The PDK used here is IHP SG13G2 with a modified .lib file: the timing, capacitance and power values were changed, while the .lef, .gds and wire RC files are unchanged. All results below are for the modified .lib, and differ from what the original PDK gives.

### src/rtl/pwm_pkg.sv
// pwm_pkg: shared FSM encoding and duty/divider sizing for the PWM capture block.
package pwm_pkg;
    typedef enum logic [1:0] {
        IDLE = 2'd0,
        HIGH = 2'd1,
        LOW  = 2'd2
    } state_t;

    localparam int DUTY_W    = 8;
    localparam int DIV_ITERS = 8;
endpackage

### src/rtl/pwm_duty_div.sv
// pwm_duty_div: sequential restoring divider, one quotient bit per cycle.
// The upper CNT_W bits of dividend must be below divisor so the quotient fits DUTY_W bits.
import pwm_pkg::*;

module pwm_duty_div #(
    parameter int CNT_W = 16
) (
    input  logic                    clk_in,
    input  logic                    rst,
    input  logic                    start,
    input  logic [CNT_W+DUTY_W-1:0] dividend,
    input  logic [CNT_W-1:0]        divisor,
    output logic                    busy,
    output logic                    done,
    output logic [DUTY_W-1:0]       quotient,
    output logic [CNT_W-1:0]        divisor_q
);
    localparam int ITER_W = $clog2(DIV_ITERS);

    logic [CNT_W-1:0]  rem;
    logic [DUTY_W-1:0] low;
    logic [ITER_W-1:0] iter;
    logic [CNT_W:0]    trial, diff;
    logic              ge;

    assign trial = {rem, low[DUTY_W-1]};
    assign diff  = trial - {1'b0, divisor_q};
    assign ge    = trial >= {1'b0, divisor_q};

    always_ff @(posedge clk_in or posedge rst) begin
        if (rst) begin
            rem       <= '0;
            low       <= '0;
            iter      <= '0;
            busy      <= 1'b0;
            done      <= 1'b0;
            quotient  <= '0;
            divisor_q <= '0;
        end else begin
            done <= 1'b0;
            if (start) begin
                rem       <= dividend[CNT_W+DUTY_W-1:DUTY_W];
                low       <= dividend[DUTY_W-1:0];
                divisor_q <= divisor;
                quotient  <= '0;
                iter      <= '0;
                busy      <= 1'b1;
            end else if (busy) begin
                // Remainder stays below the divisor, so CNT_W bits hold it after each step.
                rem      <= ge ? diff[CNT_W-1:0] : trial[CNT_W-1:0];
                low      <= {low[DUTY_W-2:0], 1'b0};
                quotient <= {quotient[DUTY_W-2:0], ge};
                iter     <= iter + 1'b1;
                if (iter == ITER_W'(DIV_ITERS - 1)) begin
                    busy <= 1'b0;
                    done <= 1'b1;
                end
            end
        end
    end
endmodule

### src/rtl/pwm_capture.sv
// pwm_capture: measures period and duty of an asynchronous PWM input, reported over valid/ready.
// Define PWM_CAPTURE_FILTER_EN for a 3-sample majority glitch filter (adds one cycle of latency).
import pwm_pkg::*;

module pwm_capture #(
    parameter int CNT_W   = 16,
    parameter int TIMEOUT = 65535
) (
    input  logic              clk_in,
    input  logic              rst,
    input  logic              pwm_in,
    input  logic              ready,
    input  logic              overrun_clr,
    output logic              valid,
    output logic [DUTY_W-1:0] duty,
    output logic [CNT_W-1:0]  period,
    output logic              stuck,
    output logic              overrun
);
    logic sync1, sync2, lvl, lvl_d, rise, fall;

    always_ff @(posedge clk_in or posedge rst) begin
        if (rst) begin
            sync1 <= 1'b0;
            sync2 <= 1'b0;
            lvl_d <= 1'b0;
        end else begin
            sync1 <= pwm_in;
            sync2 <= sync1;
            lvl_d <= lvl;
        end
    end

`ifdef PWM_CAPTURE_FILTER_EN
    logic [1:0] hist;

    always_ff @(posedge clk_in or posedge rst) begin
        if (rst) hist <= '0;
        else     hist <= {hist[0], sync2};
    end

    // Any two of the last three samples decide the level, so a single-cycle pulse never gets through.
    assign lvl = (sync2 & hist[0]) | (sync2 & hist[1]) | (hist[0] & hist[1]);
`else
    assign lvl = sync2;
`endif

    assign rise = lvl & ~lvl_d;
    assign fall = ~lvl & lvl_d;

    state_t            state, state_nx;
    logic [CNT_W-1:0]  cnt, hi;
    logic              timeout, edge_evt, snap, stuck_evt, div_start;
    logic              div_busy, div_done;
    logic [DUTY_W-1:0] div_q;
    logic [CNT_W-1:0]  div_per;

    assign timeout = (cnt == CNT_W'(TIMEOUT));

    always_ff @(posedge clk_in or posedge rst) begin
        if (rst) state <= IDLE;
        else     state <= state_nx;
    end

    always_comb begin
        state_nx = state;
        case (state)
            IDLE:    if (rise) state_nx = HIGH;
            HIGH:    if (fall) state_nx = LOW;  else if (timeout) state_nx = IDLE;
            LOW:     if (rise) state_nx = HIGH; else if (timeout) state_nx = IDLE;
            default: state_nx = IDLE;
        endcase
    end

    always_comb begin
        edge_evt  = (state == HIGH) ? fall : rise;
        snap      = (state == LOW) && rise;
        stuck_evt = timeout && !edge_evt;
        div_start = snap && !div_busy && !div_done;
    end

    // A timeout restarts the count at 1 so a static line reports exactly every TIMEOUT cycles.
    always_ff @(posedge clk_in or posedge rst) begin
        if (rst) begin
            cnt <= '0;
            hi  <= '0;
        end else if (edge_evt && state == HIGH) begin
            hi  <= cnt;
            cnt <= cnt + 1'b1;
        end else if (edge_evt || stuck_evt) begin
            cnt <= CNT_W'(1);
        end else begin
            cnt <= cnt + 1'b1;
        end
    end

    pwm_duty_div #(.CNT_W(CNT_W)) u_div (
        .clk_in    (clk_in),
        .rst       (rst),
        .start     (div_start),
        .dividend  ({hi, {DUTY_W{1'b0}}}),
        .divisor   (cnt),
        .busy      (div_busy),
        .done      (div_done),
        .quotient  (div_q),
        .divisor_q (div_per)
    );

    logic hold, new_res, drop;

    assign hold    = valid && !ready;
    assign new_res = div_done || stuck_evt;
    assign drop    = (new_res && hold) || (snap && (div_busy || div_done)) || (div_done && stuck_evt);

    always_ff @(posedge clk_in or posedge rst) begin
        if (rst) begin
            valid   <= 1'b0;
            duty    <= '0;
            period  <= '0;
            stuck   <= 1'b0;
            overrun <= 1'b0;
        end else begin
            overrun <= (overrun && !overrun_clr) || drop;
            if (new_res && !hold) begin
                valid <= 1'b1;
                if (div_done) begin
                    duty   <= div_q;
                    period <= div_per;
                    stuck  <= 1'b0;
                end else begin
                    duty   <= {DUTY_W{lvl}};
                    period <= '0;
                    stuck  <= 1'b1;
                end
            end else if (valid && ready) begin
                valid <= 1'b0;
            end
        end
    end
endmodule

### config.mk
export PLATFORM = ihp-sg13g2
export DESIGN_NAME = pwm_capture
export DESIGN_NICKNAME = d
export VERILOG_FILES = /design/src/rtl/pwm_pkg.sv /design/src/rtl/pwm_duty_div.sv /design/src/rtl/pwm_capture.sv
export SDC_FILE = /design/constraint.sdc
export NUM_CORES = 1
export LEC_CHECK = 0
export BUFFER_PORTS_ARGS = -buffer_cell sg13g2_buf_1
export CAP_MARGIN = 20
export CORE_AREA = 17 17 180 183
export DETAILED_ROUTE_END_ITERATION = 8
export DIE_AREA = 0 0 197 200
export HOLD_SLACK_MARGIN = 0.02
export LIB_FILES = /design/modified/sg13g2_stdcell_typ_1p20V_25C.lib
export PLACE_DENSITY = 0.62
export REMOVE_ABC_BUFFERS = 1
export SYNTH_ARGS = -nofsm -noshare
export SYNTH_HDL_FRONTEND = slang
export SYNTH_SLANG_ARGS = --single-unit
### constraint.sdc
create_clock -name clk_in -period 4.75 [get_ports clk_in]
set_input_delay 1.1875 -clock clk_in [delete_from_list [all_inputs] [get_ports clk_in]]
set_output_delay 1.1875 -clock clk_in [all_outputs]
set_load 0.005 [all_outputs]
### ihp-sg13g2_excerpts/config.mk
# From ihp-sg13g2/config.mk (excerpt)
# A value set with ?= is a default, which the design's own settings replace.
export DONT_USE_CELLS += \
sg13g2_lgcp_1 \
sg13g2_sighold \
sg13g2_slgcp_1 \
sg13g2_dfrbp_2
export IO_PLACER_V ?= Metal2
export IO_PLACER_H ?= Metal3
export MIN_ROUTING_LAYER    ?= Metal2
export MAX_ROUTING_LAYER    ?= Metal5
### ihp-sg13g2_excerpts/tech.lef
# From ihp-sg13g2/lef/sg13g2_tech.lef (excerpt)
LAYER Metal2
  TYPE ROUTING ;
  DIRECTION VERTICAL ;
  PITCH 0.48 ;
  WIDTH 0.20 ;
END Metal2
LAYER Metal3
  TYPE ROUTING ;
  DIRECTION HORIZONTAL ;
  PITCH 0.42 ;
  WIDTH 0.20 ;
END Metal3
LAYER Metal4
  TYPE ROUTING ;
  DIRECTION VERTICAL ;
  PITCH 0.48 ;
  WIDTH 0.20 ;
END Metal4
LAYER Metal5
  TYPE ROUTING ;
  DIRECTION HORIZONTAL ;
  PITCH 0.42 ;
  WIDTH 0.20 ;
END Metal5
# From ihp-sg13g2/lef/sg13g2_stdcell.lef (excerpt)
SITE CoreSite
  CLASS CORE ;
  SIZE 0.48 BY 3.78 ;
END CoreSite
### ihp-sg13g2_excerpts/setRC.tcl
# From ihp-sg13g2/setRC.tcl (excerpt)
# Resistance in kohm and capacitance in pF, per um of wire. Final timing uses extracted values instead.
set_layer_rc -layer Metal2 -resistance 2.53519E-03 -capacitance 1.69121E-04
set_layer_rc -layer Metal3 -resistance 1.54329E-03 -capacitance 1.82832E-04
set_layer_rc -layer Metal4 -resistance 6.31424E-04 -capacitance 1.66454E-04
set_layer_rc -layer Metal5 -resistance 6.84051E-04 -capacitance 8.57431E-05
set_wire_rc -signal -resistance 2.07259E-03 -capacitance 1.73072E-04
set_wire_rc -clock -resistance 2.48603E-03 -capacitance 1.44812E-04
### ihp-sg13g2_excerpts/modified/cells.lib
/* modified .lib: these are not the original PDK's values */
/* Excerpt of the modified library that the flow read. It holds, for a selection of cell families,
   the type with the most instances after synthesis of run 1. Some cells of the worst setup path
   after synthesis of run 1 are included. Delay tables are given for some arcs of that path, cut to
   the rows and columns near its slews and loads. Of an arc's conditions, only those that set its
   delay on the path are kept. Further tables are examples, with their first few index points only.
   Other cells, attributes and tables are omitted. */
/* /design/modified/sg13g2_stdcell_typ_1p20V_25C.lib (modified) */
library (sg13g2_stdcell_typ_1p20V_25C) {
  delay_model : table_lookup;
  capacitive_load_unit (1,pf);
  leakage_power_unit : "1pW";
  time_unit : "1ns";
  voltage_unit : "1V";
  input_threshold_pct_fall : 50;
  input_threshold_pct_rise : 50;
  nom_voltage : 1.2;
  output_threshold_pct_fall : 50;
  output_threshold_pct_rise : 50;
  slew_lower_threshold_pct_fall : 20;
  slew_lower_threshold_pct_rise : 20;
  slew_upper_threshold_pct_fall : 80;
  slew_upper_threshold_pct_rise : 80;
  power_lut_template (POWER_7x7ds1) {
    variable_1 : input_transition_time;
    variable_2 : total_output_net_capacitance;
  }
  lu_table_template (TIMING_DELAY_7x7ds1) {
    variable_1 : input_net_transition;
    variable_2 : total_output_net_capacitance;
  }
  power_lut_template (passive_POWER_7x1ds1) {
    variable_1 : input_transition_time;
  }
  cell (sg13g2_a22oi_1) {
    area : 10.8486;
    cell_leakage_power : 215.241;
    pin (Y) {
      direction : "output";
      function : "!((A1*A2)+(B1*B2))";
      timing () {
        related_pin : "A2";
        timing_sense : negative_unate;
        timing_type : combinational;
        when : "(A1 * B1)";
        cell_rise (TIMING_DELAY_7x7ds1) {
          index_1 ("0.0186, 0.0966");
          index_2 ("0.001, 0.0234");
          values ( \
            "0.0435879, 0.136441", \
            "0.0649204, 0.160425" \
          );
        }
      }
    }
    pin (A1) {
      direction : "input";
      capacitance : 0.00313465;
      rise_capacitance : 0.00311138;
      fall_capacitance : 0.00315792;
    }
    pin (A2) {
      direction : "input";
      capacitance : 0.00312665;
      rise_capacitance : 0.00317853;
      fall_capacitance : 0.00307477;
    }
    pin (B1) {
      direction : "input";
      capacitance : 0.00306825;
      rise_capacitance : 0.0032068;
      fall_capacitance : 0.00292971;
    }
    pin (B2) {
      direction : "input";
      capacitance : 0.00304554;
      rise_capacitance : 0.00310958;
      fall_capacitance : 0.00298152;
    }
  }
  cell (sg13g2_and2_1) {
    area : 9.072;
    cell_leakage_power : 159.628;
    pin (X) {
      direction : "output";
      function : "(A*B)";
      timing () {
        related_pin : "B";
        timing_sense : positive_unate;
        timing_type : combinational;
        cell_fall (TIMING_DELAY_7x7ds1) {
          index_1 ("0.0186, 0.0966, 0.174");
          index_2 ("0.001, 0.0234");
          values ( \
            "0.0565292, 0.108528", \
            "0.0895766, 0.142616", \
            "0.111193, 0.165472" \
          );
        }
      }
    }
    pin (A) {
      direction : "input";
      capacitance : 0.0032799;
      rise_capacitance : 0.00328224;
      fall_capacitance : 0.00327755;
    }
    pin (B) {
      direction : "input";
      capacitance : 0.00327159;
      rise_capacitance : 0.00334045;
      fall_capacitance : 0.00320273;
    }
  }
  cell (sg13g2_buf_1) {
    area : 7.2576;
    cell_leakage_power : 167.682;
    pin (X) {
      direction : "output";
      function : "A";
      timing () {
        related_pin : "A";
        timing_sense : positive_unate;
        timing_type : combinational;
        cell_fall (TIMING_DELAY_7x7ds1) {
          index_1 ("0.0186, 0.0966, 0.174");
          index_2 ("0.001, 0.0234, 0.039");
          values ( \
            "0.0416317, 0.0852339, 0.112791", \
            "0.0675302, 0.112287, 0.139897", \
            "0.0832826, 0.129137, 0.156832" \
          );
        }
      }
    }
    pin (A) {
      direction : "input";
      capacitance : 0.00239919;
      rise_capacitance : 0.00243029;
      fall_capacitance : 0.00236809;
    }
  }
  cell (sg13g2_dfrbpq_1) {
    area : 48.9888;
    cell_leakage_power : 1005.72;
    pin (Q) {
      direction : "output";
      function : "IQ";
      timing () {
        related_pin : "CLK";
        timing_sense : non_unate;
        timing_type : rising_edge;
        cell_rise (TIMING_DELAY_7x7ds1) {
          index_1 ("0.0186, 0.0966, 0.174");
          index_2 ("0.001, 0.0234, 0.039");
          values ( \
            "0.134428, 0.190538, 0.22779", \
            "0.166739, 0.223344, 0.260695", \
            "0.188815, 0.245315, 0.282657" \
          );
        }
      }
    }
    pin (CLK) {
      direction : "input";
      capacitance : 0.00276968;
      rise_capacitance : 0.00296935;
      fall_capacitance : 0.00253673;
      internal_power () {
        rise_power (passive_POWER_7x1ds1) {
          index_1 ("0.0186, 0.0966, 0.174");
          values ( \
            "0.00762229, 0.00735574, 0.00737396" \
          );
        }
      }
    }
    pin (D) {
      direction : "input";
      capacitance : 0.00141962;
      rise_capacitance : 0.00140953;
      fall_capacitance : 0.00142972;
    }
    pin (RESET_B) {
      direction : "input";
      capacitance : 0.00508666;
      rise_capacitance : 0.00509659;
      fall_capacitance : 0.00507838;
    }
    ff (IQ,IQN) {
      clear : "RESET_B'";
      clocked_on : "CLK";
      next_state : "D";
    }
  }
  cell (sg13g2_inv_1) {
    area : 5.4432;
    cell_leakage_power : 64.8933;
    pin (Y) {
      direction : "output";
      function : "!(A)";
      timing () {
        related_pin : "A";
        timing_sense : negative_unate;
        timing_type : combinational;
        cell_fall (TIMING_DELAY_7x7ds1) {
          index_1 ("0.0186, 0.0966");
          index_2 ("0.001, 0.0234, 0.039");
          values ( \
            "0.0133221, 0.0483393, 0.0714274", \
            "0.0265884, 0.0789595, 0.104173" \
          );
        }
      }
    }
    pin (A) {
      direction : "input";
      capacitance : 0.00326889;
      rise_capacitance : 0.00332789;
      fall_capacitance : 0.00320991;
    }
  }
  cell (sg13g2_mux2_1) {
    area : 18.144;
    cell_leakage_power : 396.606;
    pin (X) {
      direction : "output";
      function : "(!S*A0)+(S*A1)";
      timing () {
        related_pin : "A0";
        timing_sense : positive_unate;
        timing_type : combinational;
        cell_rise (TIMING_DELAY_7x7ds1) {
          index_1 ("0.0186, 0.0966");
          index_2 ("0.001, 0.0234");
          values ( \
            "0.0738744, 0.139909", \
            "0.107082, 0.173428" \
          );
        }
      }
      internal_power () {
        related_pin : "S";
        rise_power (POWER_7x7ds1) {
          index_1 ("0.0186, 0.0966");
          index_2 ("0.001, 0.0234, 0.039");
          values ( \
            "0.0103475, 0.0107814, 0.0108128", \
            "0.0102434, 0.0106553, 0.0107218" \
          );
        }
      }
    }
    pin (A0) {
      direction : "input";
      capacitance : 0.00383716;
      rise_capacitance : 0.00389575;
      fall_capacitance : 0.00377855;
    }
    pin (A1) {
      direction : "input";
      capacitance : 0.00398076;
      rise_capacitance : 0.00403912;
      fall_capacitance : 0.0039224;
    }
    pin (S) {
      direction : "input";
      capacitance : 0.00696943;
      rise_capacitance : 0.00703329;
      fall_capacitance : 0.00690556;
    }
  }
  cell (sg13g2_nand2_1) {
    area : 7.2576;
    cell_leakage_power : 140.555;
    pin (Y) {
      direction : "output";
      function : "!(A*B)";
    }
    pin (A) {
      direction : "input";
      capacitance : 0.00415574;
      rise_capacitance : 0.0042158;
      fall_capacitance : 0.00409568;
    }
    pin (B) {
      direction : "input";
      capacitance : 0.00428849;
      rise_capacitance : 0.00445828;
      fall_capacitance : 0.00411869;
    }
  }
  cell (sg13g2_nand2b_1) {
    area : 9.072;
    pin (Y) {
      direction : "output";
      function : "!(!A_N*B)";
      timing () {
        related_pin : "A_N";
        timing_sense : positive_unate;
        timing_type : combinational;
        cell_fall (TIMING_DELAY_7x7ds1) {
          index_1 ("0.0186, 0.0966, 0.174");
          index_2 ("0.001, 0.0234");
          values ( \
            "0.0532528, 0.134883", \
            "0.0806294, 0.162764", \
            "0.097614, 0.180001" \
          );
        }
      }
    }
    pin (A_N) {
      direction : "input";
      capacitance : 0.00322874;
      rise_capacitance : 0.00327182;
      fall_capacitance : 0.00318565;
    }
    pin (B) {
      direction : "input";
      capacitance : 0.00435653;
      rise_capacitance : 0.00452694;
      fall_capacitance : 0.00418614;
    }
  }
  cell (sg13g2_nor2_1) {
    area : 7.2576;
    cell_leakage_power : 98.679;
    pin (Y) {
      direction : "output";
      function : "!(A+B)";
      timing () {
        related_pin : "A";
        timing_sense : negative_unate;
        timing_type : combinational;
        cell_rise (TIMING_DELAY_7x7ds1) {
          index_1 ("0.0186, 0.0966, 0.174");
          index_2 ("0.001, 0.0234, 0.039");
          values ( \
            "0.0310414, 0.127959, 0.194395", \
            "0.0485518, 0.15099, 0.21765", \
            "0.0580663, 0.171085, 0.238595" \
          );
        }
      }
    }
    pin (A) {
      direction : "input";
      capacitance : 0.00349678;
      rise_capacitance : 0.00346401;
      fall_capacitance : 0.00352956;
    }
    pin (B) {
      direction : "input";
      capacitance : 0.00335692;
      rise_capacitance : 0.00344169;
      fall_capacitance : 0.00327214;
    }
  }
  cell (sg13g2_o21ai_1) {
    area : 9.072;
    cell_leakage_power : 273.542;
    pin (Y) {
      direction : "output";
      function : "!((A1+A2)*B1)";
      timing () {
        related_pin : "A1";
        timing_sense : negative_unate;
        timing_type : combinational;
        cell_rise (TIMING_DELAY_7x7ds1) {
          index_1 ("0.0186, 0.0966");
          index_2 ("0.001, 0.0234, 0.039");
          values ( \
            "0.0621626, 0.207973, 0.307815", \
            "0.0886739, 0.23811, 0.338215" \
          );
        }
      }
      internal_power () {
        related_pin : "B1";
        rise_power (POWER_7x7ds1) {
          index_1 ("0.0186, 0.0966");
          index_2 ("0.001, 0.0234");
          values ( \
            "0.00158805, 0.00206962", \
            "0.00144423, 0.0018483" \
          );
        }
      }
    }
    pin (A1) {
      direction : "input";
      capacitance : 0.00465274;
      rise_capacitance : 0.00478057;
      fall_capacitance : 0.00452491;
    }
    pin (A2) {
      direction : "input";
      capacitance : 0.00461003;
      rise_capacitance : 0.00486801;
      fall_capacitance : 0.00435205;
    }
    pin (B1) {
      direction : "input";
      capacitance : 0.00442929;
      rise_capacitance : 0.00455348;
      fall_capacitance : 0.0043051;
    }
  }
  cell (sg13g2_or3_1) {
    area : 12.7008;
    cell_leakage_power : 193.858;
    pin (X) {
      direction : "output";
      function : "(A+B+C)";
      timing () {
        related_pin : "A";
        timing_sense : positive_unate;
        timing_type : combinational;
        cell_rise (TIMING_DELAY_7x7ds1) {
          index_1 ("0.0186, 0.0966, 0.174");
          index_2 ("0.001, 0.0234");
          values ( \
            "0.0477717, 0.0978258", \
            "0.0780271, 0.128373", \
            "0.0985969, 0.149751" \
          );
        }
      }
    }
    pin (A) {
      direction : "input";
      capacitance : 0.00321685;
      rise_capacitance : 0.00322996;
      fall_capacitance : 0.00320374;
    }
    pin (B) {
      direction : "input";
      capacitance : 0.00313426;
      rise_capacitance : 0.00317983;
      fall_capacitance : 0.00308869;
    }
    pin (C) {
      direction : "input";
      capacitance : 0.00297982;
      rise_capacitance : 0.00309924;
      fall_capacitance : 0.00286041;
    }
  }
  cell (sg13g2_xnor2_1) {
    area : 14.5152;
    cell_leakage_power : 208.401;
    pin (Y) {
      direction : "output";
      function : "!(A^B)";
      timing () {
        related_pin : "A";
        timing_sense : non_unate;
        timing_type : combinational;
        cell_rise (TIMING_DELAY_7x7ds1) {
          index_1 ("0.0186, 0.0966");
          index_2 ("0.001, 0.0234, 0.039");
          values ( \
            "0.0337256, 0.115577, 0.171335", \
            "0.0508014, 0.135521, 0.191505" \
          );
        }
      }
    }
    pin (A) {
      direction : "input";
      capacitance : 0.00668993;
      rise_capacitance : 0.00672943;
      fall_capacitance : 0.00665043;
    }
    pin (B) {
      direction : "input";
      capacitance : 0.00605509;
      rise_capacitance : 0.00608044;
      fall_capacitance : 0.00602974;
    }
  }
}
The following results are with the modified .lib, not the original.
### Use of the excerpt's cells after synthesis of run 1

Instances and area
* dfrbpq_1: number 109, area 5339.8 um^2
* nand2_1: number 58, area 420.9 um^2
* o21ai_1: number 54, area 489.9 um^2
* nor2_1: number 43, area 312.1 um^2
* buf_1: number 42, area 304.8 um^2
* inv_1: number 39, area 212.3 um^2
* a22oi_1: number 30, area 325.5 um^2
* mux2_1: number 28, area 508.0 um^2
* xnor2_1: number 22, area 319.3 um^2
* nand2b_1: number 21, area 190.5 um^2
* and2_1: number 8, area 72.6 um^2
* or3_1: number 5, area 63.5 um^2
* other types (24): number 153, area 1841.6 um^2
* all cells: number 612, area 10400.8 um^2

### Slew, load and delay along the worst setup path after synthesis of run 1

No wires, ideal clock.

* path kind: input -> register
* arrival at the input port: 1.1875 ns

Arc by arc
* nand2b_1: pins A_N -> Y, transitions fall -> fall, input transition 0.0000 ns, fanout 4, output load 0.0148 pF, arc delay 0.0968 ns, output arrival 1.2843 ns
* and2_1: pins B -> X, transitions fall -> fall, input transition 0.0841 ns, fanout 1, output load 0.0024 pF, arc delay 0.0875 ns, output arrival 1.3718 ns
* buf_1: pins A -> X, transitions fall -> fall, input transition 0.0194 ns, fanout 9, output load 0.0268 pF, arc delay 0.0916 ns, output arrival 1.4634 ns
* buf_1: pins A -> X, transitions fall -> fall, input transition 0.0711 ns, fanout 10, output load 0.0312 pF, arc delay 0.1172 ns, output arrival 1.5806 ns
* a22oi_1: pins A2 -> Y, transitions fall -> rise, input transition 0.0817 ns, fanout 1, output load 0.0033 pF, arc delay 0.0707 ns, output arrival 1.6513 ns
* inv_1: pins A -> Y, transitions rise -> fall, input transition 0.0484 ns, fanout 1, output load 0.0014 pF, arc delay 0.0192 ns, output arrival 1.6705 ns

* arrival: 1.6705 ns
* required time: 4.6514 ns
* path slack: 2.9809 ns

The following results are with the modified .lib, not the original.
==> impl_metrics.py, run 1 <==
metrics = {
    "route": {
        "avgViaCountPerCell": 6.66,
        "vias": 4358,
        "drc_errors": 0,
        "drt-metal2-wl_um": 9580,
        "wl_metal4_um": 438,
        "wl_metal3_um": 7820,
        "wire_per_inst_um": 27.3,
        "finalWirelength_um": 17800,
        "firstDrtPassIters": 4,
        "ant_nets": 0,
        "drt_iter0_drc": 247,
    },
    "sta": {
        "post-route-min-period_ns": 2.11,
        "drv_fanout": 1,
        "max_slew.worst_pin.slew_ns": 0.377,
        "finalSetupViolations": 0,
        "clock_skew_ns": 0.0237,
        "period_share_pct": 44.5,
        "rsz0062_at_grt": "false",
        "final_hold_viol_count": 0,
        "slew_headroom_pct": 85.0,
        "finalMaxSlewViolations": 0,
        "tns_ns": 0,
        "max_clock_freq_mhz": 473,
    },
    "critical_path": {
        "r2r-start": "cnt[0]$_DFF_PP0_",
        "cp_slowest_stage_delay_ns": 0.29,
        "critPathArrivalTime_ns": 2.26,
        "end_kind": "register",
        "worst-path-max-fanout": 8,
        "crit_type": "reg2reg",
        "path_cells": "and4_2, nand4_1, nor4_2, nand4_1, nor3_2, o21ai_1, buf_1, buf_1, a22oi_1, inv_1",
        "setup.worst_path.start_class": "register",
        "worst-path-buf-inv": 3,
        "crit_family": "simple AND/OR/NAND/NOR gates",
        "cp_data_required_time_ns": 4.90,
        "worst_path_max_delay_cell": "nand4_1",
        "critPathLaunch": "cnt[0]$_DFF_PP0_",
    },
    "floorplanning": {
        "core.rowCount": 43,
        "well_tap_count": 0,
        "fp.coreArea_mm2": 0.0264,
        "design.die.area_mm2": 0.0394,
        "fp.dieH_um": 200,
        "initial_core_util_pct": 39.3,
        "ioPinCount": 32,
        "die_w_um": 197,
    },
    "clock_network": {
        "cts_setup_buffers": 0,
        "clock_latency_ns": 0.25,
        "clockBufferDepth": 2,
        "cts.sinks": 109,
        "clkTransAtPathRegs_ns": 0.02,
        "cts_tree": "built",
        "cts-hold-fix-buffers": 0,
        "cts_root_buf": "buf_8",
        "cts_made_buffers": 17,
        "h-tree-depth": 4,
        "postCtsResizedCells": 0,
    },
    "global_routing": {
        "gr-usage-metal2_pct": 15.9,
        "grt_usage_pct": 6.30,
        "grt_antenna_before_repair": 0,
        "first_global_vias": 4369,
        "top_usage_layer": "Metal2",
        "globalRoutemetal3Util_pct": 9.93,
        "grt_max_degree": 17,
        "grt-ovfl-total": 0,
        "grt_pass1_wl_um": 28700,
        "use_metal4_pct": 0.114,
    },
    "power_and_ir_drop": {
        "swShare_pct": 32.6,
        "power.switching_uw": 899,
        "p_int_mw": 1.86,
        "comb_power_share_pct": 27.2,
        "power_density_mw_per_mm2": 247,
        "seqPwrFrac_pct": 44.2,
        "p_leak_nw": 1380,
        "vdd_drop_max_v": 0.00320,
        "total_power_mw": 2.76,
        "pwr-share-clk_pct": 28.6,
    },
    "logic_synthesis": {
        "syn_area_per_cell_um2": 17.0,
        "synth_cells": 612,
        "synth_seq_cells": 109,
        "synth_flop_cell": "dfrbpq_1",
        "post_synth_num_cell_types": 36,
        "yosysWarnings": 1,
        "ys_seq_area_share_pct": 51.3,
        "synthesis.area_mm2": 0.0104,
    },
    "placement": {
        "hpwl_um": 13600,
        "gp_congestion": 0.457,
        "portBuffers": 31,
    },
    "cells_and_area": {
        "layout_common_cells": "109 x dfrbpq_1, 77 x buf_1, 58 x nand2_1",
        "diodes": 0,
        "area_growth_pct": 7.55,
        "final_common_cell": "dfrbpq_1",
        "nets": 658,
        "layout-drive-gt1-share_pct": 5.35,
    },
    "run_status": {
        "outcome": "finished with violations",
        "violations": "fanout limit",
    },
    "worst_hold_path": {
        "hp-class": "reg2reg",
        "min_from": "sync1$_DFF_PP0_",
    },
    "flow_run": {
        "maxCapViolations": 0,
    },
}
-- layer usage --
metal	part of all wire, %	up-vias
Metal3	44	87
Metal2	54	2010
Metal5	0	-
Metal4	2.5	0
Metal1	-	2261
-- sequential cells by signal (all words and copies together), names as in the netlist --
name and count:
cnt 16, duty 8, hi 16, lvl 1, lvl_d 1, overrun 1
period 16, state 2, stuck 1, sync1 1, u_div.busy 1, u_div.divisor_q 16
u_div.done 1, u_div.iter 3, u_div.quotient 8, u_div.rem 16, valid 1
-- cell families (layout without fill, tap and decap cells) --
| family | Yosys count | count (layout) | share of synthesized area (%) |
|---|---|---|---|
| DFF | 109 | 109 | 51.3 |
| buffers and inverters | 94 | 136 | 7.33 |
| xor gates and xnor gates | 36 | 36 | 5.02 |
| AOI/OAI and AO/OA | 125 | 125 | 12.6 |
| and+or+nand+nor | 220 | 220 | 18.9 |
| muxes | 28 | 28 | 4.88 |
-- power by group through the flow --
stage | clock, mW | combinational [mW] | sequential (mW)
2_1_floorplan | 0 | 0.528 | 1.20
3_3_place_gp | 0 | 0.735 | 1.22
3_5_place_dp | 0 | 0.742 | 1.23
4_1_cts | 0.804 | 0.748 | 1.22
5_1_grt | 0.839 | 0.833 | 1.24
6_report | 0.789 | 0.751 | 1.22
-- worst reg2reg max path, stage by stage, from the launching register on --
cell and delay [ns]:
dfrbpq_1 0.23, and4_2 0.22, nand4_1 0.23, nor4_2 0.25, nand4_1 0.29, nor3_2 0.24, o21ai_1 0.14, buf_1 0.15
buf_1 0.16, a22oi_1 0.08, inv_1 0.03
-- through the flow --
step	area, um2	std cells	hold WS, ns	setup slack [ns]	utilization (%)
2_1_floorplan	9850	557	0.157	2.15	-
3_3_place_gp	10400	634	0.169	2.70	39.4
3_5_place_dp	10400	634	0.170	2.63	39.4
4_1_cts	11200	654	0.176	2.62	42.3
5_1_grt	11200	654	0.176	2.42	42.3
6_report	11200	654	0.172	2.64	42.3
-- synthesized netlist by cell type, types with 4 or more instances --
master	number	area share, %
a221oi_1	13	1.8
buf_1	42	2.9
nand2_2	4	0.42
nor2b_1	17	1.5
nand3b_1	4	0.49
inv_1	39	2.0
xnor2_1	22	3.1
and2_1	8	0.70
nand4_1	15	1.6
nor3_1	7	0.61
or3_1	5	0.61
nand3_1	16	1.4
nor4_1	7	0.73
xor2_1	14	2.0
nand2b_1	21	1.8
nand2_1	58	4.0
or4_1	4	0.56
dfrbpq_1	109	51
o21ai_1	54	4.7
a22oi_1	30	3.1
a21oi_1	18	1.6
buf_2	6	0.52
mux2_1	28	4.9
a21oi_2	7	0.98
nor2_1	43	3.0
-- area by class of cell --
class	count	area (um2)
fillers	1579	15300
repair buffers	77	559
inverters	39	212
clock buffers	20	777
flip-flops and latches	109	5340
multi-input cells	409	4300
-- worst paths after layout --
check,depth (start not counted),endpoint,slack [ns]
worst max-delay path,10,period[4]$_DFFE_PP0P_,2.64
worst min-delay path,0,lvl$_DFF_PP0_,0.17
worst max register to register,10,period[4]$_DFFE_PP0P_,2.64
worst min register to register,0,lvl$_DFF_PP0_,0.17
max in group asynchronous,5,hi[12]$_DFFE_PP0P_,2.91
min in group asynchronous,2,u_div.rem[0]$_DFFE_PP0P_,1.19
(Power assumes the default switching activity.)
==> run 2, diff against run 1 <==
--- a/config.mk
+++ b/config.mk
@@ -5,11 +5,12 @@
 export SDC_FILE = /design/constraint.sdc
 export NUM_CORES = 1
 export LEC_CHECK = 0
+export ABC_AREA = 1
 export BUFFER_PORTS_ARGS = -buffer_cell sg13g2_buf_1
 export CAP_MARGIN = 20
-export CORE_AREA = 17 17 180 183
+export CORE_AREA = 17 17 177 180
 export DETAILED_ROUTE_END_ITERATION = 8
-export DIE_AREA = 0 0 197 200
+export DIE_AREA = 0 0 194 197
 export HOLD_SLACK_MARGIN = 0.02
 export LIB_FILES = /design/modified/sg13g2_stdcell_typ_1p20V_25C.lib
 export PLACE_DENSITY = 0.62
==> constraint.sdc (replaced) <==
create_clock -name clk_in -period 2.13 [get_ports clk_in]
set_input_delay 0.5325 -clock clk_in [delete_from_list [all_inputs] [get_ports clk_in]]
set_output_delay 0.5325 -clock clk_in [all_outputs]
set_load 0.005 [all_outputs]
The following results are with the modified .lib, not the original.
==> impl_metrics.py, run 2 <==
metrics = {
    "run_status": {
        "outcome": "finished with violations",
        "violations": "fanout limit",
    },
    "critical_path": {
        "r2r-start": "cnt[0]$_DFF_PP0_",
        "reg2reg_depth": 18,
        "reg2reg_setup_slack_ns": 0.40,
        "crit_type": "reg2reg",
        "timing.rr.end": "period[6]$_DFFE_PP0P_",
        "setup.worst_path.start_class": "register",
        "cp_data_required_time_ns": 2.26,
        "path_cells": "nand2_2, nor2_2, nand2_2, nor2_2, nand2_2, nor3_2, nand2_2, nor2_2, nand2_2, nor2_2, nand3_1, nor3_2, a21oi_2, nor2_2, buf_1, nor2b_1, nor2b_1, inv_1",
        "worst_path_max_delay_cell": "dfrbpq_1",
        "worst-path-max-fanout": 8,
        "critPathArrivalTime_ns": 1.86,
        "cp_slowest_stage_delay_ns": 0.20,
        "end_kind": "register",
    },
    "cells_and_area": {
        "fill_cells": 1522,
        "multi_input_area_mm2": 0.00369,
        "layout-drive-gt1-share_pct": 4.95,
        "final_common_cell": "inv_1",
        "final_util_pct": 44.3,
        "area_growth_pct": 11.3,
        "register_area_mm2": 0.00534,
        "layout_common_cells": "145 x inv_1, 113 x nor2_1, 109 x dfrbpq_1",
        "nets": 771,
        "diodes": 0,
    },
    "route": {
        "finalWirelength_um": 16900,
        "drc_errors": 0,
        "wire_per_inst_um": 22.0,
        "firstDrtPassIters": 4,
        "vias": 4397,
        "drt_iter0_drc": 165,
        "avgViaCountPerCell": 5.73,
        "ant_nets": 0,
    },
    "worst_hold_path": {
        "whs_path_depth": 0,
        "hold_path_end": "lvl$_DFF_PP0_",
        "min_from": "sync1$_DFF_PP0_",
        "hp-class": "reg2reg",
    },
    "sta": {
        "finalSetupViolations": 0,
        "setup_ws_ns": 0.405,
        "whs_ns": 0.163,
        "max_clock_freq_mhz": 580,
        "slew_headroom_pct": 89.4,
        "post-route-min-period_ns": 1.73,
        "tns_ns": 0,
        "drv_fanout": 1,
        "final_hold_viol_count": 0,
        "rsz0062_at_grt": "false",
        "finalMaxSlewViolations": 0,
        "max_slew.worst_pin.slew_ns": 0.267,
        "period_share_pct": 81.0,
        "clock_skew_ns": 0.0109,
    },
    "global_routing": {
        "grt_pass1_wl_um": 27900,
        "grt_antenna_before_repair": 0,
        "grt_max_degree": 17,
        "first_global_vias": 4578,
        "grt_usage_pct": 6.18,
        "grt-ovfl-total": 0,
    },
    "logic_synthesis": {
        "yosysWarnings": 1,
        "synth_area_leader_cell": "dfrbpq_1",
        "synth_seq_cells": 109,
        "synth_common_cells": "145 x inv_1, 113 x nor2_1, 109 x dfrbpq_1, 91 x a21oi_1, 53 x nor2b_1",
        "synth_flop_cell": "dfrbpq_1",
        "yosysTopAreaCellShare_pct": 53.0,
        "post_synth_num_cell_types": 28,
        "synth.area.top_cells": "dfrbpq_1 53%, a21oi_1 8.2%, nor2_1 8.1%",
        "ys_seq_area_share_pct": 53.0,
        "synthesis.area_mm2": 0.0101,
        "yosysMostFrequentCell": "inv_1",
        "syn_area_per_cell_um2": 14.6,
        "synth_cells": 691,
    },
    "clock_network": {
        "cts_setup_buffers": 0,
        "cts-hold-fix-buffers": 0,
        "cts_tree": "built",
        "clkTransAtPathRegs_ns": 0.02,
        "h-tree-depth": 4,
        "cts_made_buffers": 17,
        "postCtsResizedCells": 0,
        "cts.sinks": 109,
        "clock_latency_ns": 0.24,
        "clockBufferDepth": 2,
        "cts_root_buf": "buf_8",
    },
    "floorplanning": {
        "initial_core_util_pct": 39.8,
        "fp.dieH_um": 197,
        "core.rowCount": 42,
        "fp.coreArea_mm2": 0.0253,
        "die_w_um": 194,
        "ioPinCount": 32,
        "well_tap_count": 0,
        "design.die.area_mm2": 0.0382,
    },
    "placement": {
        "gp_congestion": 0.437,
        "portBuffers": 31,
        "place_ws_ns": 0.401,
        "hpwl_um": 13500,
    },
    "power_and_ir_drop": {
        "power_density_mw_per_mm2": 643,
        "total_power_mw": 7.21,
        "vdd_drop_max_v": 0.00604,
        "p_leak_nw": 1270,
    },
    "flow_run": {
        "maxCapViolations": 0,
    },
}
==> run 2: how the worst max path moves through the flow <==
stage | endpoint | from | cells past startpoint
detailed placement | period[6]$_DFFE_PP0P_ | cnt[0]$_DFF_PP0_ | 18
floorplan | cnt[0]$_DFF_PP0_ | rst | 1
global placement | period[10]$_DFFE_PP0P_ | cnt[0]$_DFF_PP0_ | 18
global route | period[8]$_DFFE_PP0P_ | cnt[0]$_DFF_PP0_ | 18
finish | period[6]$_DFFE_PP0P_ | cnt[0]$_DFF_PP0_ | 18
CTS | period[6]$_DFFE_PP0P_ | cnt[0]$_DFF_PP0_ | 18
==> run 2: layout make-up <==
class	instances	area share (%)
sequential	109	47.7
timing repair buffer	81	5.39
clock buffer	20	6.93
inverter	146	7.11
multi-input combinational	411	32.9
==> run 2: cells by family (layout without fill, tap and decap cells) <==
group	Yosys count	in the layout	share of synthesized area, %
AOI/OAI and AO/OA	131	131	12.6
DFF	109	109	53.0
muxes	3	3	0.541
buffers and inverters	171	247	10.3
and+or+nand+nor	261	261	21.2
xor gates and xnor gates	16	16	2.31
==> run 2: power by group <==
group	switching, mW	internal (mW)
sequential	0.394	2.67
combinational	1.56	0.822
clock	0.589	1.18
==> run 2: metrics by stage <==
| step | instances | cell area [um2] |
|---|---|---|
| floorplan | 666 | 9820 |
| global placement | 747 | 10400 |
| detailed placement | 747 | 10400 |
| CTS | 767 | 11200 |
| global route | 767 | 11200 |
| finish | 767 | 11200 |
==> run 2: layer usage <==
metal	wire length [um]	track usage, %	vias to the layer above	part of all wire (%)
Metal5	0	0	-	0
Metal4	162	0	0	0.96
Metal1	-	-	2380	-
Metal3	7580	9.92	35	45
Metal2	9120	15.3	1982	54
==> run 2: worst max-delay path, delay by kind of cell (launching register included) <==
family,cells,cell delay (ns)
AO/OA/AOI/OAI,1,0.09
AND/OR/NAND/NOR,15,1.17
flip-flops,1,0.20
buffers and inverters,2,0.18
==> run 3, diff against run 2 <==
--- a/config.mk
+++ b/config.mk
@@ -5,12 +5,12 @@
 export SDC_FILE = /design/constraint.sdc
 export NUM_CORES = 1
 export LEC_CHECK = 0
-export ABC_AREA = 1
+export ABC_AREA = 0
 export BUFFER_PORTS_ARGS = -buffer_cell sg13g2_buf_1
 export CAP_MARGIN = 20
-export CORE_AREA = 17 17 177 180
+export CORE_AREA = 17 17 180 183
 export DETAILED_ROUTE_END_ITERATION = 8
-export DIE_AREA = 0 0 194 197
+export DIE_AREA = 0 0 197 200
 export HOLD_SLACK_MARGIN = 0.02
 export LIB_FILES = /design/modified/sg13g2_stdcell_typ_1p20V_25C.lib
 export PLACE_DENSITY = 0.62
==> constraint.sdc (replaced) <==
create_clock -name clk_in -period 1.66 [get_ports clk_in]
set_input_delay 0.415 -clock clk_in [delete_from_list [all_inputs] [get_ports clk_in]]
set_output_delay 0.415 -clock clk_in [all_outputs]
set_load 0.005 [all_outputs]
The following results are with the modified .lib, not the original.
==> impl_metrics.py, run 3 (synthesis results as in run 1) <==
metrics = {
    "route": {
        "avgViaCountPerCell": 6.63,
        "finalWirelength_um": 18400,
        "ant_nets": 0,
        "drt_iter0_drc": 277,
        "vias": 4542,
        "wire_per_inst_um": 26.8,
        "drc_errors": 0,
        "firstDrtPassIters": 5,
    },
    "sta": {
        "setup_ws_ns": 0.137,
        "final_hold_viol_count": 0,
        "drv_fanout": 1,
        "max_clock_freq_mhz": 657,
        "clock_skew_ns": 0.00808,
        "slew_headroom_pct": 86.9,
        "whs_ns": 0.166,
        "period_share_pct": 91.7,
        "rsz0062_at_grt": "false",
        "post-route-min-period_ns": 1.52,
        "finalMaxSlewViolations": 0,
        "finalSetupViolations": 0,
        "max_slew.worst_pin.slew_ns": 0.329,
    },
    "critical_path": {
        "cp_slowest_stage_delay_ns": 0.21,
        "reg2reg_depth": 10,
        "worst-path-max-fanout": 5,
        "path_cells": "buf_1, xor2_1, nor4_1, o21ai_1, buf_1, o21ai_1, nand4_1, a21oi_1, mux2_1, nand4_1",
        "setup.worst_path.start_class": "register",
        "crit_type": "reg2reg",
        "worst_path_max_delay_cell": "nand4_1",
        "reg2reg_setup_slack_ns": 0.14,
        "cp_data_required_time_ns": 1.78,
        "end_kind": "register",
        "critPathArrivalTime_ns": 1.65,
    },
    "worst_hold_path": {
        "hp-class": "reg2reg",
        "whs_path_depth": 0,
    },
    "floorplanning": {
        "initial_core_util_pct": 39.3,
        "ioPinCount": 32,
        "design.die.area_mm2": 0.0394,
        "fp.dieH_um": 200,
        "core.rowCount": 43,
        "die_w_um": 197,
        "fp.coreArea_mm2": 0.0264,
        "well_tap_count": 0,
    },
    "global_routing": {
        "grt_usage_pct": 6.32,
        "first_global_vias": 4431,
        "grt_pass1_wl_um": 28800,
        "grt_max_degree": 17,
        "grt_antenna_before_repair": 0,
        "grt-ovfl-total": 0,
    },
    "clock_network": {
        "cts.sinks": 109,
        "clkTransAtPathRegs_ns": 0.02,
        "h-tree-depth": 4,
        "clock_latency_ns": 0.24,
        "cts_tree": "built",
        "cts-hold-fix-buffers": 0,
        "cts_root_buf": "buf_8",
        "clockBufferDepth": 2,
        "cts_made_buffers": 17,
    },
    "cells_and_area": {
        "final_common_cell": "dfrbpq_1",
        "area_growth_pct": 10.2,
        "layout_common_cells": "109 x dfrbpq_1, 95 x buf_1, 58 x nand2_1",
        "diodes": 0,
        "layout-drive-gt1-share_pct": 7.15,
        "final_util_pct": 43.3,
        "nets": 689,
    },
    "placement": {
        "place_ws_ns": 0.106,
        "hpwl_um": 14000,
        "portBuffers": 31,
        "gp_congestion": 0.471,
    },
    "power_and_ir_drop": {
        "total_power_mw": 8.05,
        "p_leak_nw": 1370,
        "vdd_drop_max_v": 0.0117,
        "power_density_mw_per_mm2": 702,
    },
    "run_status": {
        "violations": "fanout limit",
        "outcome": "finished with violations",
    },
    "flow_run": {
        "maxCapViolations": 0,
    },
}
run 3: cell types whose count changed in the layout (fill, tap and decap cells not counted), moves of 17 or more:
| cell | delta |
|---|---|
| inv_1 | -106 |
| a21oi_1 | -73 |
| nor2_1 | -71 |
| o21ai_1 | +50 |
| nor2b_1 | -36 |
| mux2_1 | +25 |
| nor3_1 | -18 |
| buf_1 | +17 |
run 3: cell type report:
| class | instances | area (um2) |
|---|---|---|
| clock buffers | 20 | 777 |
| fillers | 1553 | 15000 |
| inverters | 39 | 212 |
| multi-input cells | 409 | 4300 |
| flip-flops and latches | 109 | 5340 |
| repair buffers | 108 | 827 |
run 3: power breakdown:
group,internal (mW),switching [mW]
Combinational,0.850,1.50
Sequential,3.03,0.392
Clock,1.51,0.762
Total,5.40,2.65
run 3: path summary, 6_finish.rpt:
check / from / endpoint
worst max-delay path: u_div.divisor_q[6]$_DFFE_PP0P_ / u_div.rem[10]$_DFFE_PP0P_
max in group asynchronous: rst / cnt[14]$_DFF_PP0_
min in group asynchronous: rst / cnt[4]$_DFF_PP0_
worst min register to register: sync1$_DFF_PP0_ / lvl$_DFF_PP0_
worst min-delay path: sync1$_DFF_PP0_ / lvl$_DFF_PP0_
worst max register to register: u_div.divisor_q[6]$_DFFE_PP0P_ / u_div.rem[10]$_DFFE_PP0P_
run 3: critical path, delay by kind of cell, from the launching register on:
| family | cells | cell delay [ns] |
|---|---|---|
| buffers and inverters | 2 | 0.24 |
| muxes | 1 | 0.13 |
| xor gates and xnor gates | 1 | 0.06 |
| AOI/OAI and AO/OA | 3 | 0.34 |
| DFF | 1 | 0.20 |
| and+or+nand+nor | 3 | 0.44 |
run 3: per-layer routing:
layer | vias to the layer above | GRT usage [%] | wire length (um)
Metal5 | - | 0 | 22
Metal3 | 165 | 9.60 | 7820
Metal1 | 2321 | - | -
Metal4 | 5 | 0.297 | 898
Metal2 | 2051 | 16.2 | 9640
run 3: through the flow:
stage                     instance area [um2]  setup TNS (ns)  cells
after floorplan                          9850          -23.64    557
after global placement                  10700               0    663
after detailed placement                10700               0    663
after CTS                               11400               0    683
after global routing                    11500               0    685
final                                   11500               0    685
run 3: what timing repair did:
| action | in CTS | in global routing |
|---|---|---|
| setup buffers | 0 | 2 |
| setup endpoints to repair | 0 | 4 |
| gates resized for setup | 0 | 1 |
